<file path="config.mk">
export PLATFORM = ihp-sg13g2
export DESIGN_NAME = vend_controller_flat
export DESIGN_NICKNAME = d
export VERILOG_FILES = /design/src/rtl/vend_pkg.sv /design/src/rtl/vend_if.sv /design/src/rtl/change_selector.sv /design/src/rtl/vend_controller.sv /design/src/flat_wrapper.sv
export SDC_FILE = /design/constraint.sdc
export NUM_CORES = 1
export LEC_CHECK = 0
export ABC_CLOCK_PERIOD_IN_PS = 2500
export CAP_MARGIN = 5
export CELL_PAD_IN_SITES_DETAIL_PLACEMENT = 1
export CELL_PAD_IN_SITES_GLOBAL_PLACEMENT = 1
export CORE_MARGIN = 20
export CORE_UTILIZATION = 30
export CTS_BUF_LIST = sg13g2_buf_16
export DETAILED_ROUTE_END_ITERATION = 8
export DONT_BUFFER_PORTS = 1
export PLACE_DENSITY = 0.65
export RECOVER_POWER = 100
export SLEW_MARGIN = 20
export SYNTH_ARGS = -nofsm -noshare
export SYNTH_HDL_FRONTEND = slang
export SYNTH_SLANG_ARGS = --single-unit
</file>
<file path="constraint.sdc">
create_clock -name clock -period 2.5 [get_ports clock]
set_input_delay 0.25 -clock clock [delete_from_list [all_inputs] [get_ports clock]]
set_output_delay 0.25 -clock clock [all_outputs]
set_load 0.02 [all_outputs]
</file>
<file path="src/rtl/vend_pkg.sv">
// Shared constants, codes and state type for the vend controller.
// Refund-on-cancel path is compiled in with VEND_CANCEL_EN.
package vend_pkg;

  localparam int NUM_PRODUCTS = 4;

  localparam int unsigned D500  = 500;
  localparam int unsigned D1000 = 1000;
  localparam int unsigned D2000 = 2000;
  localparam int unsigned D5000 = 5000;

  localparam logic [3:0] C500  = 4'b0001;
  localparam logic [3:0] C1000 = 4'b0010;
  localparam logic [3:0] C2000 = 4'b0100;
  localparam logic [3:0] C5000 = 4'b1000;

  localparam logic [3:0] ERR_NONE    = 4'b0000;
  localparam logic [3:0] ERR_PRODUCT = 4'b0001;
  localparam logic [3:0] ERR_CREDIT  = 4'b0010;
  localparam logic [3:0] ERR_CHANGE  = 4'b0100;

  typedef enum logic [2:0] {
    S_IDLE,
    S_CHECK,
    S_DISPENSE,
    S_CHANGE,
    S_FINISH,
    S_FAIL
  } state_t;

  function automatic int unsigned price(input logic [2:0] sel);
    case (sel)
      3'd0:    price = 1500;
      3'd1:    price = 2000;
      3'd2:    price = 3500;
      3'd3:    price = 5000;
      default: price = 0;
    endcase
  endfunction

  function automatic int unsigned coin_value(input logic [3:0] c);
    case (c)
      C500:    coin_value = D500;
      C1000:   coin_value = D1000;
      C2000:   coin_value = D2000;
      C5000:   coin_value = D5000;
      default: coin_value = 0;
    endcase
  endfunction

endpackage

</file>
<file path="src/rtl/vend_if.sv">
// Upstream/downstream signal bundle of the vend controller.
// master drives requests and credit, slave is the controller.
interface vend_if #(
  parameter int CNT_W = 8,
  parameter int VAL_W = 16
);
  logic [VAL_W-1:0] total;
  logic [CNT_W-1:0] num_500;
  logic [CNT_W-1:0] num_1000;
  logic [CNT_W-1:0] num_2000;
  logic [CNT_W-1:0] num_5000;
  logic             select_valid;
  logic [2:0]       product_sel;
  logic             cancel;
  logic             busy;
  logic             dispense;
  logic [2:0]       product_id;
  logic [3:0]       coin_out;
  logic [VAL_W-1:0] remaining;
  logic             credit_clear;
  logic             done;
  logic [3:0]       error;

  modport master (
    output total, num_500, num_1000, num_2000, num_5000,
    output select_valid, product_sel, cancel,
    input  busy, dispense, product_id, coin_out,
    input  remaining, credit_clear, done, error
  );

  modport slave (
    input  total, num_500, num_1000, num_2000, num_5000,
    input  select_valid, product_sel, cancel,
    output busy, dispense, product_id, coin_out,
    output remaining, credit_clear, done, error
  );
endinterface

</file>
<file path="src/rtl/change_selector.sv">
// Greedy largest-first change coin pick; 0000 when nothing fits.
module change_selector
  import vend_pkg::*;
#(
  parameter int CNT_W = 8,
  parameter int VAL_W = 16
) (
  input  logic [VAL_W-1:0] remaining,
  input  logic [CNT_W-1:0] num_500,
  input  logic [CNT_W-1:0] num_1000,
  input  logic [CNT_W-1:0] num_2000,
  input  logic [CNT_W-1:0] num_5000,
  output logic [3:0]       pick
);

  logic [3:0] fit;

  assign fit[3] = (num_5000 != '0) && (remaining >= VAL_W'(D5000));
  assign fit[2] = (num_2000 != '0) && (remaining >= VAL_W'(D2000));
  assign fit[1] = (num_1000 != '0) && (remaining >= VAL_W'(D1000));
  assign fit[0] = (num_500  != '0) && (remaining >= VAL_W'(D500));

  always_comb begin
    pick = 4'b0000;
    priority case (1'b1)
      fit[3]:  pick = C5000;
      fit[2]:  pick = C2000;
      fit[1]:  pick = C1000;
      fit[0]:  pick = C500;
      default: pick = 4'b0000;
    endcase
  end

endmodule

</file>
<file path="src/rtl/vend_controller.sv">
// Vend/change stage: price check, dispense pulse, greedy change payout.
// Define VEND_CANCEL_EN to enable the cancel/refund path.
module vend_controller
  import vend_pkg::*;
#(
  parameter int CNT_W = 8,
  parameter int VAL_W = 16
) (
  input  logic clock,
  input  logic reset_n,
  vend_if.slave bus
);

  state_t           state;
  state_t           state_d;
  logic [VAL_W-1:0] total_q;
  logic [VAL_W-1:0] remaining_q;
  logic [VAL_W-1:0] price_v;
  logic [VAL_W-1:0] coin_amt;
  logic [2:0]       sel_q;
  logic [CNT_W-1:0] cnt_q [4];
  logic [3:0]       error_q;
  logic [3:0]       pick;
  logic             refund;
  logic             start;
  logic             invalid;
  logic             short_credit;

`ifdef VEND_CANCEL_EN
  assign refund = bus.cancel && (bus.total != '0);
`else
  assign refund = 1'b0;
`endif

  assign start        = bus.select_valid || refund;
  assign price_v      = VAL_W'(price(sel_q));
  assign invalid      = int'(sel_q) >= NUM_PRODUCTS;
  assign short_credit = total_q < price_v;
  assign coin_amt     = VAL_W'(coin_value(pick));

  change_selector #(
    .CNT_W(CNT_W),
    .VAL_W(VAL_W)
  ) u_sel (
    .remaining(remaining_q),
    .num_500  (cnt_q[0]),
    .num_1000 (cnt_q[1]),
    .num_2000 (cnt_q[2]),
    .num_5000 (cnt_q[3]),
    .pick     (pick)
  );

  always_ff @(posedge clock or negedge reset_n) begin
    if (!reset_n) state <= S_IDLE;
    else          state <= state_d;
  end

  always_comb begin
    state_d = state;
    unique case (state)
      S_IDLE: begin
        if (refund)                state_d = S_CHANGE;
        else if (bus.select_valid) state_d = S_CHECK;
      end
      S_CHECK: begin
        if (invalid || short_credit) state_d = S_FAIL;
        else                         state_d = S_DISPENSE;
      end
      S_DISPENSE: begin
        if (remaining_q != '0) state_d = S_CHANGE;
        else                   state_d = S_FINISH;
      end
      S_CHANGE: begin
        if (pick == 4'b0000 || coin_amt == remaining_q)
          state_d = S_FINISH;
      end
      S_FINISH: state_d = S_IDLE;
      S_FAIL:   state_d = S_IDLE;
      default:  state_d = S_IDLE;
    endcase
  end

  always_ff @(posedge clock or negedge reset_n) begin
    if (!reset_n) begin
      total_q     <= '0;
      remaining_q <= '0;
      sel_q       <= '0;
      error_q     <= ERR_NONE;
      for (int i = 0; i < 4; i++) cnt_q[i] <= '0;
    end else begin
      case (state)
        S_IDLE: begin
          if (start) begin
            total_q  <= bus.total;
            sel_q    <= bus.product_sel;
            error_q  <= ERR_NONE;
            cnt_q[0] <= bus.num_500;
            cnt_q[1] <= bus.num_1000;
            cnt_q[2] <= bus.num_2000;
            cnt_q[3] <= bus.num_5000;
          end
          if (refund) remaining_q <= bus.total;
        end
        S_CHECK: begin
          if (invalid)           error_q <= ERR_PRODUCT;
          else if (short_credit) error_q <= ERR_CREDIT;
          else remaining_q <= total_q - price_v;
        end
        S_CHANGE: begin
          // No fit: keep remaining as the amount still owed
          if (pick == 4'b0000) begin
            error_q <= ERR_CHANGE;
          end else begin
            remaining_q <= remaining_q - coin_amt;
            for (int i = 0; i < 4; i++)
              if (pick[i]) cnt_q[i] <= cnt_q[i] - CNT_W'(1);
          end
        end
        default: ;
      endcase
    end
  end

  assign bus.busy         = state != S_IDLE;
  assign bus.dispense     = state == S_DISPENSE;
  assign bus.product_id   = sel_q;
  assign bus.coin_out     = (state == S_CHANGE) ? pick : 4'b0000;
  assign bus.remaining    = remaining_q;
  assign bus.credit_clear = state == S_FINISH;
  assign bus.done         = (state == S_FINISH) || (state == S_FAIL);
  assign bus.error        = error_q;

endmodule

</file>
<file path="src/flat_wrapper.sv">
// flat-port wrapper written by rule: the top's interface ports become plain ports
module vend_controller_flat import vend_pkg::*;
#(
  parameter int CNT_W = 8,
  parameter int VAL_W = 16
)
  (clock, reset_n, bus_total, bus_num_500, bus_num_1000, bus_num_2000, bus_num_5000, bus_select_valid, bus_product_sel, bus_cancel, bus_busy, bus_dispense, bus_product_id, bus_coin_out, bus_remaining, bus_credit_clear, bus_done, bus_error);
  vend_if #(.CNT_W(CNT_W), .VAL_W(VAL_W)) bus_i ();
  input  logic clock;
  input  logic reset_n;
  input wire logic [$bits(bus_i.total)-1:0] bus_total;
  input wire logic [$bits(bus_i.num_500)-1:0] bus_num_500;
  input wire logic [$bits(bus_i.num_1000)-1:0] bus_num_1000;
  input wire logic [$bits(bus_i.num_2000)-1:0] bus_num_2000;
  input wire logic [$bits(bus_i.num_5000)-1:0] bus_num_5000;
  input wire logic [$bits(bus_i.select_valid)-1:0] bus_select_valid;
  input wire logic [$bits(bus_i.product_sel)-1:0] bus_product_sel;
  input wire logic [$bits(bus_i.cancel)-1:0] bus_cancel;
  output wire logic [$bits(bus_i.busy)-1:0] bus_busy;
  output wire logic [$bits(bus_i.dispense)-1:0] bus_dispense;
  output wire logic [$bits(bus_i.product_id)-1:0] bus_product_id;
  output wire logic [$bits(bus_i.coin_out)-1:0] bus_coin_out;
  output wire logic [$bits(bus_i.remaining)-1:0] bus_remaining;
  output wire logic [$bits(bus_i.credit_clear)-1:0] bus_credit_clear;
  output wire logic [$bits(bus_i.done)-1:0] bus_done;
  output wire logic [$bits(bus_i.error)-1:0] bus_error;
  assign bus_i.total = bus_total;
  assign bus_i.num_500 = bus_num_500;
  assign bus_i.num_1000 = bus_num_1000;
  assign bus_i.num_2000 = bus_num_2000;
  assign bus_i.num_5000 = bus_num_5000;
  assign bus_i.select_valid = bus_select_valid;
  assign bus_i.product_sel = bus_product_sel;
  assign bus_i.cancel = bus_cancel;
  assign bus_busy = bus_i.busy;
  assign bus_dispense = bus_i.dispense;
  assign bus_product_id = bus_i.product_id;
  assign bus_coin_out = bus_i.coin_out;
  assign bus_remaining = bus_i.remaining;
  assign bus_credit_clear = bus_i.credit_clear;
  assign bus_done = bus_i.done;
  assign bus_error = bus_i.error;
  vend_controller #(.CNT_W(CNT_W), .VAL_W(VAL_W)) u_core (.clock(clock), .reset_n(reset_n), .bus(bus_i));
endmodule
</file>
==> results.ini, run 1 <==
[run_status]
status = finished with violations
violations = fanout limit

[routing]
post_drt_wl_per_cell_um = 33.8
drt-metal2-wl_mm = 12.8
vias_per_cell = 7.07
routed.top_layer = Metal5
wirelength_mm = 25.6
antenna_left = 0
vias = 5353
dr_wl_metal3_mm = 11.4
dr.pass1.iters = 4
drtIter0Drc = 295
wl_metal4_mm = 1.32
drcViolationCount = 0

[clock_network]
cts_buffer_depth = 2
clkLatencyLatePin_ps = 220
clkSlewWorstSetupHoldPaths_ps = 30
cts_made_buffers = 17
cts-root-buf = buf_16
hold_buffers = 0
cts_tree = done
htreeDepth = 4
cts_sinks = 73

[setup_path]
cp-start-kind = register
reg2regPathDepth = 15
end_kind = register
reg2reg_to = u_core.bus.remaining[13]$_DFFE_PN0P_
reg2reg_slack_ps = 40
r2r-start = u_core.cnt_q[25]$_DFFE_PN0P_
criticalPathCategory = reg2reg
crit_arrival_ps = 2540
cp-startpoint = u_core.cnt_q[25]$_DFFE_PN0P_
cp.required_ps = 2580
path_max_fanout = 5

[sta]
setup_viol_count_final = 0
slew_violations = 0
finalHoldViolations = 0
min_period_ps = 2460
fin_crit_sh_pct = 98.4
drv_fanout = 1
finalClockSkew_ps = 9.15
clock.fmax_mhz = 407
fin_ws_ps = 41.1
tightest_slew_ps = 394
slew_headroom_pct = 84.3

[floorplanning]
core_area_sq_um = 32100
start_util_pct = 30.6
tap_cells = 0
dieArea_sq_um = 48700
die_width_um = 221
ios = 86
row_count = 47
die_height_um = 221

[power]
leakage_nw = 1310
finalPower_w = 0.00722
p_per_area_nw_per_um2 = 668
vdd_drop_max_mv = 8.71

[grt]
grt_usage_pct = 7.03
antenna_found_initial = 0
globalRouteOverflowTotal = 0
grt_max_degree = 74
grt_pass1_vias = 5464
grt_pass1_wl_mm = 38.8

[synth]
ys_seq_area_share_pct = 36.5
ys.warnings.count = 1
synthFlopType = dfrbpq_1
yosysTopAreaCell = dfrbpq_1
synth_top_area_share_pct = 36.5
syn_area_sq_um = 9800
yosys.cell_types.count = 42
synthTopCellsByArea = dfrbpq_1 (36%), o21ai_1 (9.8%), mux2_1 (5.0%)
ys_seq_elements = 73
syn_avg_cell_area_sq_um = 14.1
synth_cells = 694
synth_fp_nets = 749

[worst_hold_path]
hold_class = in2async

[placed_design]
place_hpwl_mm = 20.1
portBuffers = 0
place.gp.congestion = 0.518
place_ws_ps = -23.0

[final_layout]
syn_to_final_growth_pct = 10.2
layout_commonest_cell = o21ai_1
drive_gt1_share_pct = 8.45
layout_common_cells = o21ai_1 (106), buf_1 (86), dfrbpq_1 (70)
utilization_pct = 33.7
nets = 807
antenna_cells = 0

[job]
maxCapViolCount = 0

==> worst max path at each step <==
stage	to	slack, ps	cells past startpoint
floorplan	u_core.bus.remaining[13]$_DFFE_PN0P_	270	15
global placement	u_core.bus.remaining[13]$_DFFE_PN0P_	50	13
detailed placement	u_core.bus.remaining[13]$_DFFE_PN0P_	-20	13
CTS	u_core.bus.remaining[13]$_DFFE_PN0P_	7	12
global route	u_core.bus.remaining[12]$_DFFE_PN0P_	-140	15
finish	u_core.bus.remaining[13]$_DFFE_PN0P_	40	15
==> power breakdown <==
part / switching [W] / total (W) / internal [W]
registers: 0.000437 / 0.00283 / 0.00239
logic: 0.00182 / 0.00298 / 0.00116
clock network: 0.000423 / 0.00141 / 0.000987
==> metal layers <==
metal	up-vias	global-route usage, %
Metal5	-	0
Metal4	5	0.246
Metal3	149	11.1
Metal2	2564	17.5
Metal1	2635	-
==> timing repair <==
action / 4_1_cts / 5_1_grt
resized for setup: 0 / 23
setup buffers: 1 / 14
pin swaps: 1 / 17
endpoints found under the hold margin: 0 / 0
endpoints found under the setup margin: 1 / 17
==> cells by family after synthesis <==
logic type | after synthesis | synth area share [%]
AND/OR/NAND/NOR | 258 | 23.7
AO/OA/AOI/OAI | 214 | 22.1
buffers and inverters | 100 | 9.48
flip-flops | 73 | 36.5
multiplexers | 28 | 5.20
XOR/XNOR | 20 | 2.96
other | 1 | 0.0741
==> registers in the layout, summed over array words and instances (netlist names) <==
name,cells
u_core.bus.remaining,16
u_core.cnt_q,32
u_core.bus.product_id,3
u_core.bus.error,3
u_core.state,3
u_core.total_q,16
==> synthesized netlist by cell type (3+ instances only) <==
cell type and number:
xnor2_1 12, or2_1 9, a22oi_1 28, and2_1 30, nor3_1 30, buf_8 13
o21ai_1 106, or4_1 4, nor4_2 3, nand2b_1 10, a21oi_1 43, nand3_1 25
xor2_1 8, nand2_1 48, inv_1 35, buf_1 41, mux2_1 27, and3_1 3
nand4_1 7, nor4_1 15, dfrbpq_1 73, a21o_1 17, nor2_1 54, nor2b_1 7
a221oi_1 18, buf_4 7
==> through the flow <==
step           hold WS [ps]  std cells  setup TNS (ps)  instance area, sq um
6_report                139        757               0                 10800
3_3_place_gp            287        718               0                  9710
3_5_place_dp            303        718           -23.0                  9710
2_1_floorplan           274        694               0                  9800
4_1_cts                 119        743               0                 10500
5_1_grt                 121        757            -382                 10800
==> worst max-delay path, cell delays in order (launching register included) <==
cell	delay (ps)
dfrbpq_1	210
or4_2	290
nor4_2	160
buf_2	130
a21o_2	110
a221oi_1	100
buf_2	120
buf_1	70
a221oi_1	160
buf_2	130
a221oi_1	120
buf_2	140
nor4_2	180
or4_1	160
o21ai_1	110
a221oi_1	150
==> layout make-up <==
type | count | area (sq um)
flip-flops and latches | 73 | 3580
multi-input cells | 520 | 5410
repair buffers | 102 | 789
clock buffers | 17 | 771
clock inverters | 7 | 38.1
inverters | 37 | 205
fillers | 2374 | 21300
tie cells | 1 | 7.26
Power figures use the tool's default switching activity.
==> run 2: changes to the inputs <==
--- a/config.mk
+++ b/config.mk
@@ -10,13 +10,14 @@
 export CELL_PAD_IN_SITES_DETAIL_PLACEMENT = 1
 export CELL_PAD_IN_SITES_GLOBAL_PLACEMENT = 1
 export CORE_MARGIN = 20
-export CORE_UTILIZATION = 30
+export CORE_UTILIZATION = 50
 export CTS_BUF_LIST = sg13g2_buf_16
 export DETAILED_ROUTE_END_ITERATION = 8
 export DONT_BUFFER_PORTS = 1
-export PLACE_DENSITY = 0.65
+export PLACE_DENSITY = 0.94
 export RECOVER_POWER = 100
 export SLEW_MARGIN = 20
 export SYNTH_ARGS = -nofsm -noshare
 export SYNTH_HDL_FRONTEND = slang
 export SYNTH_SLANG_ARGS = --single-unit
+export TNS_END_PERCENT = 1
==> run 2 against run 1 <==
The run still ends with fanout limit unresolved. Global-route usage grew 3.3 points. Flip-flop and latch count did not move. Sequential power barely moved. Clock skew fell by 4.6 ps. Cell area down 2.3%. Final cell count shrank 2.6%. Power grew 0.99%. Hold slack better by 3.5 ps. Fmax down 1.6%. Non-clock buffer count is 20 lower. Count of clock-buffer cells in the layout is the same. Critical endpoint is now u_core.bus.remaining[12]$_DFFE_PN0P_. Largest cell class unchanged.
==> results.ini, run 2 (synthesized netlist as in run 1, its figures left out) <==
[clock_network]
clkLatencyLatePin_ps = 210  ; about the same
cts_made_buffers = 17  ; unchanged
clkSlewWorstSetupHoldPaths_ps = 20  ; about the same
cts_buffer_depth = 2  ; unchanged
cts_sinks = 73  ; unchanged
cts-root-buf = buf_16
hold_buffers = 0  ; unchanged
cts_tree = done
htreeDepth = 4  ; unchanged

[sta]
finalHoldViolations = 0  ; unchanged
finalClockSkew_ps = 4.52  ; -4.63 ps
min_period_ps = 2500  ; +39.7 ps
fin_tns_setup_ps = 0  ; unchanged
slew_headroom_pct = 79.1  ; -5.2 points
drv_fanout = 1  ; unchanged
slew_violations = 0  ; unchanged
clock.fmax_mhz = 400  ; -1.6%
fin_crit_sh_pct = 99.9  ; +1.6 points
tightest_slew_ps = 524  ; +131 ps
rsz0062_at_grt = true
setup_viol_count_final = 0  ; unchanged

[final_layout]
nets = 787  ; -2.5%
layout.cells.non_filler = 737  ; -2.6%
antenna_cells = 0  ; unchanged
largest_reg_flops = 32  ; unchanged
fill_cells = 1328  ; -44%
syn_to_final_growth_pct = 7.74
regMostFlops = u_core.cnt_q
drive_gt1_share_pct = 6.65  ; -1.8 points
layout_commonest_cell = o21ai_1
layout_common_cells = o21ai_1 (106), buf_1 (75), dfrbpq_1 (72)

[placed_design]
portBuffers = 0  ; unchanged
place_hpwl_mm = 18.4  ; -8.4%
dp.cells = 705  ; -1.8%
place.gp.congestion = 0.531  ; +2.4%

[routing]
vias = 5647  ; +5.5%
drtIter0Drc = 512  ; +74%
wl_metal4_mm = 1.93  ; +46%
drcViolationCount = 0  ; unchanged
vias_per_cell = 7.66  ; +8.4%
routed.top_layer = Metal5
post_drt_wl_per_cell_um = 35.3  ; +4.3%
antenna_left = 0  ; unchanged
dr_wl_metal3_mm = 10.5  ; -8.5%
dr.pass1.iters = 5  ; +1
wirelength_mm = 26.0  ; +1.5%
drt-metal2-wl_mm = 13.6  ; +5.9%

[setup_path]
reg2reg_to = u_core.bus.remaining[12]$_DFFE_PN0P_
reg2reg_slack_ps = 1  ; -40 ps
cp-startpoint = u_core.cnt_q[24]$_DFFE_PN0P_
cp-start-kind = register
crit_arrival_ps = 2580  ; +40 ps
criticalPathCategory = reg2reg
end_kind = register
r2r-start = u_core.cnt_q[24]$_DFFE_PN0P_
reg2regPathDepth = 12  ; -3
cp.required_ps = 2580  ; about the same
path_max_fanout = 6  ; +1
critPathCapture = u_core.bus.remaining[12]$_DFFE_PN0P_

[grt]
grt_pass1_wl_mm = 38.7  ; -0.21%
grt_max_degree = 74  ; unchanged
globalRouteOverflowTotal = 0  ; unchanged
grt_usage_pct = 10.3  ; +3.3 points
grt_pass1_vias = 5383  ; -1.5%
antenna_found_initial = 0  ; unchanged

[worst_hold_path]
hold_class = in2async

[floorplanning]
die_width_um = 180  ; -18%
row_count = 36  ; -23%
core_area_sq_um = 19000  ; -41%
dieArea_sq_um = 32400  ; -34%
tap_cells = 0  ; unchanged
die_height_um = 180  ; -18%
ios = 86  ; unchanged
start_util_pct = 51.6  ; +21 points

[job]
maxCapViolCount = 0  ; unchanged

[power]
vdd_drop_max_mv = 7.32  ; -16%
p_per_area_nw_per_um2 = 691  ; +3.3%
leakage_nw = 502  ; -62%

[run_status]
status = finished with violations
violations = fanout limit

[run 2: repair_timing]
item,4_1_cts,5_1_grt
gates resized for setup,0,10
setup buffers,0,8
endpoints found under the hold margin,0,0
setup endpoints to repair,0,14
[run 2: worst min-delay path by stage]
stage	start	to	slack, ps
2_1_floorplan	u_core.cnt_q[23]$_DFFE_PN0P_	u_core.cnt_q[23]$_DFFE_PN0P_	270
3_3_place_gp	u_core.cnt_q[31]$_DFFE_PN0P_	u_core.cnt_q[31]$_DFFE_PN0P_	290
3_5_place_dp	u_core.cnt_q[7]$_DFFE_PN0P_	u_core.cnt_q[7]$_DFFE_PN0P_	300
4_1_cts	bus_num_500[0]	u_core.cnt_q[24]$_DFFE_PN0P_	120
5_1_grt	bus_num_1000[0]	u_core.cnt_q[16]$_DFFE_PN0P_	110
6_report	reset_n	u_core.cnt_q[0]$_DFFE_PN0P_	140
[run 2: power breakdown]
| group | internal (W) | switching, W |
|---|---|---|
| clock | 0.000988 | 0.000425 |
| combinational | 0.00113 | 0.00190 |
| sequential | 0.00239 | 0.000457 |
| total | 0.00451 | 0.00279 |
[run 2: cell type report]
class                           instances  area (sq um)  share of cell area, %
Clock inverter                          7          38.1                  0.361
Sequential cell                        73          3580                   33.9
Clock buffer                           17           771                   7.30
Multi-Input combinational cell        520          5350                   50.6
Tie cell                                1          7.26                 0.0687
Inverter                               37           205                   1.94
Timing Repair Buffer                   82           613                   5.81
[run 2: layer usage]
layer | track usage [%] | vias up
Metal3 | 14.5 | 329
Metal5 | 0 | -
Metal4 | 0.661 | 4
Metal2 | 27.6 | 2724
Metal1 | - | 2590
[run 2: worst max-delay path, stage by stage (launching register included)]
cell,delay (ps)
dfrbpq_1,230
or4_2,310
nor4_2,200
a21o_2,160
a221oi_1,120
and2_1,110
a221oi_1,310
a221oi_1,190
buf_4,130
nor3_2,210
mux2_1,240
nand3_1,50
nand4_1,110
[run 2: stage by stage]
stage / total power [W] / setup slack, ps / utilization, % / cell area [sq um] / hold slack, ps
global route: 0.00768 / -101 / 55.6 / 10600 / 112
detailed placement: 0.00565 / 92.9 / 50.6 / 9620 / 303
floorplan: 0.00501 / 273 / - / 9800 / 274
finish: 0.00729 / 1.44 / 55.6 / 10600 / 143
global placement: 0.00544 / 170 / 50.6 / 9620 / 292
CTS: 0.00716 / 47.1 / 54.9 / 10400 / 119
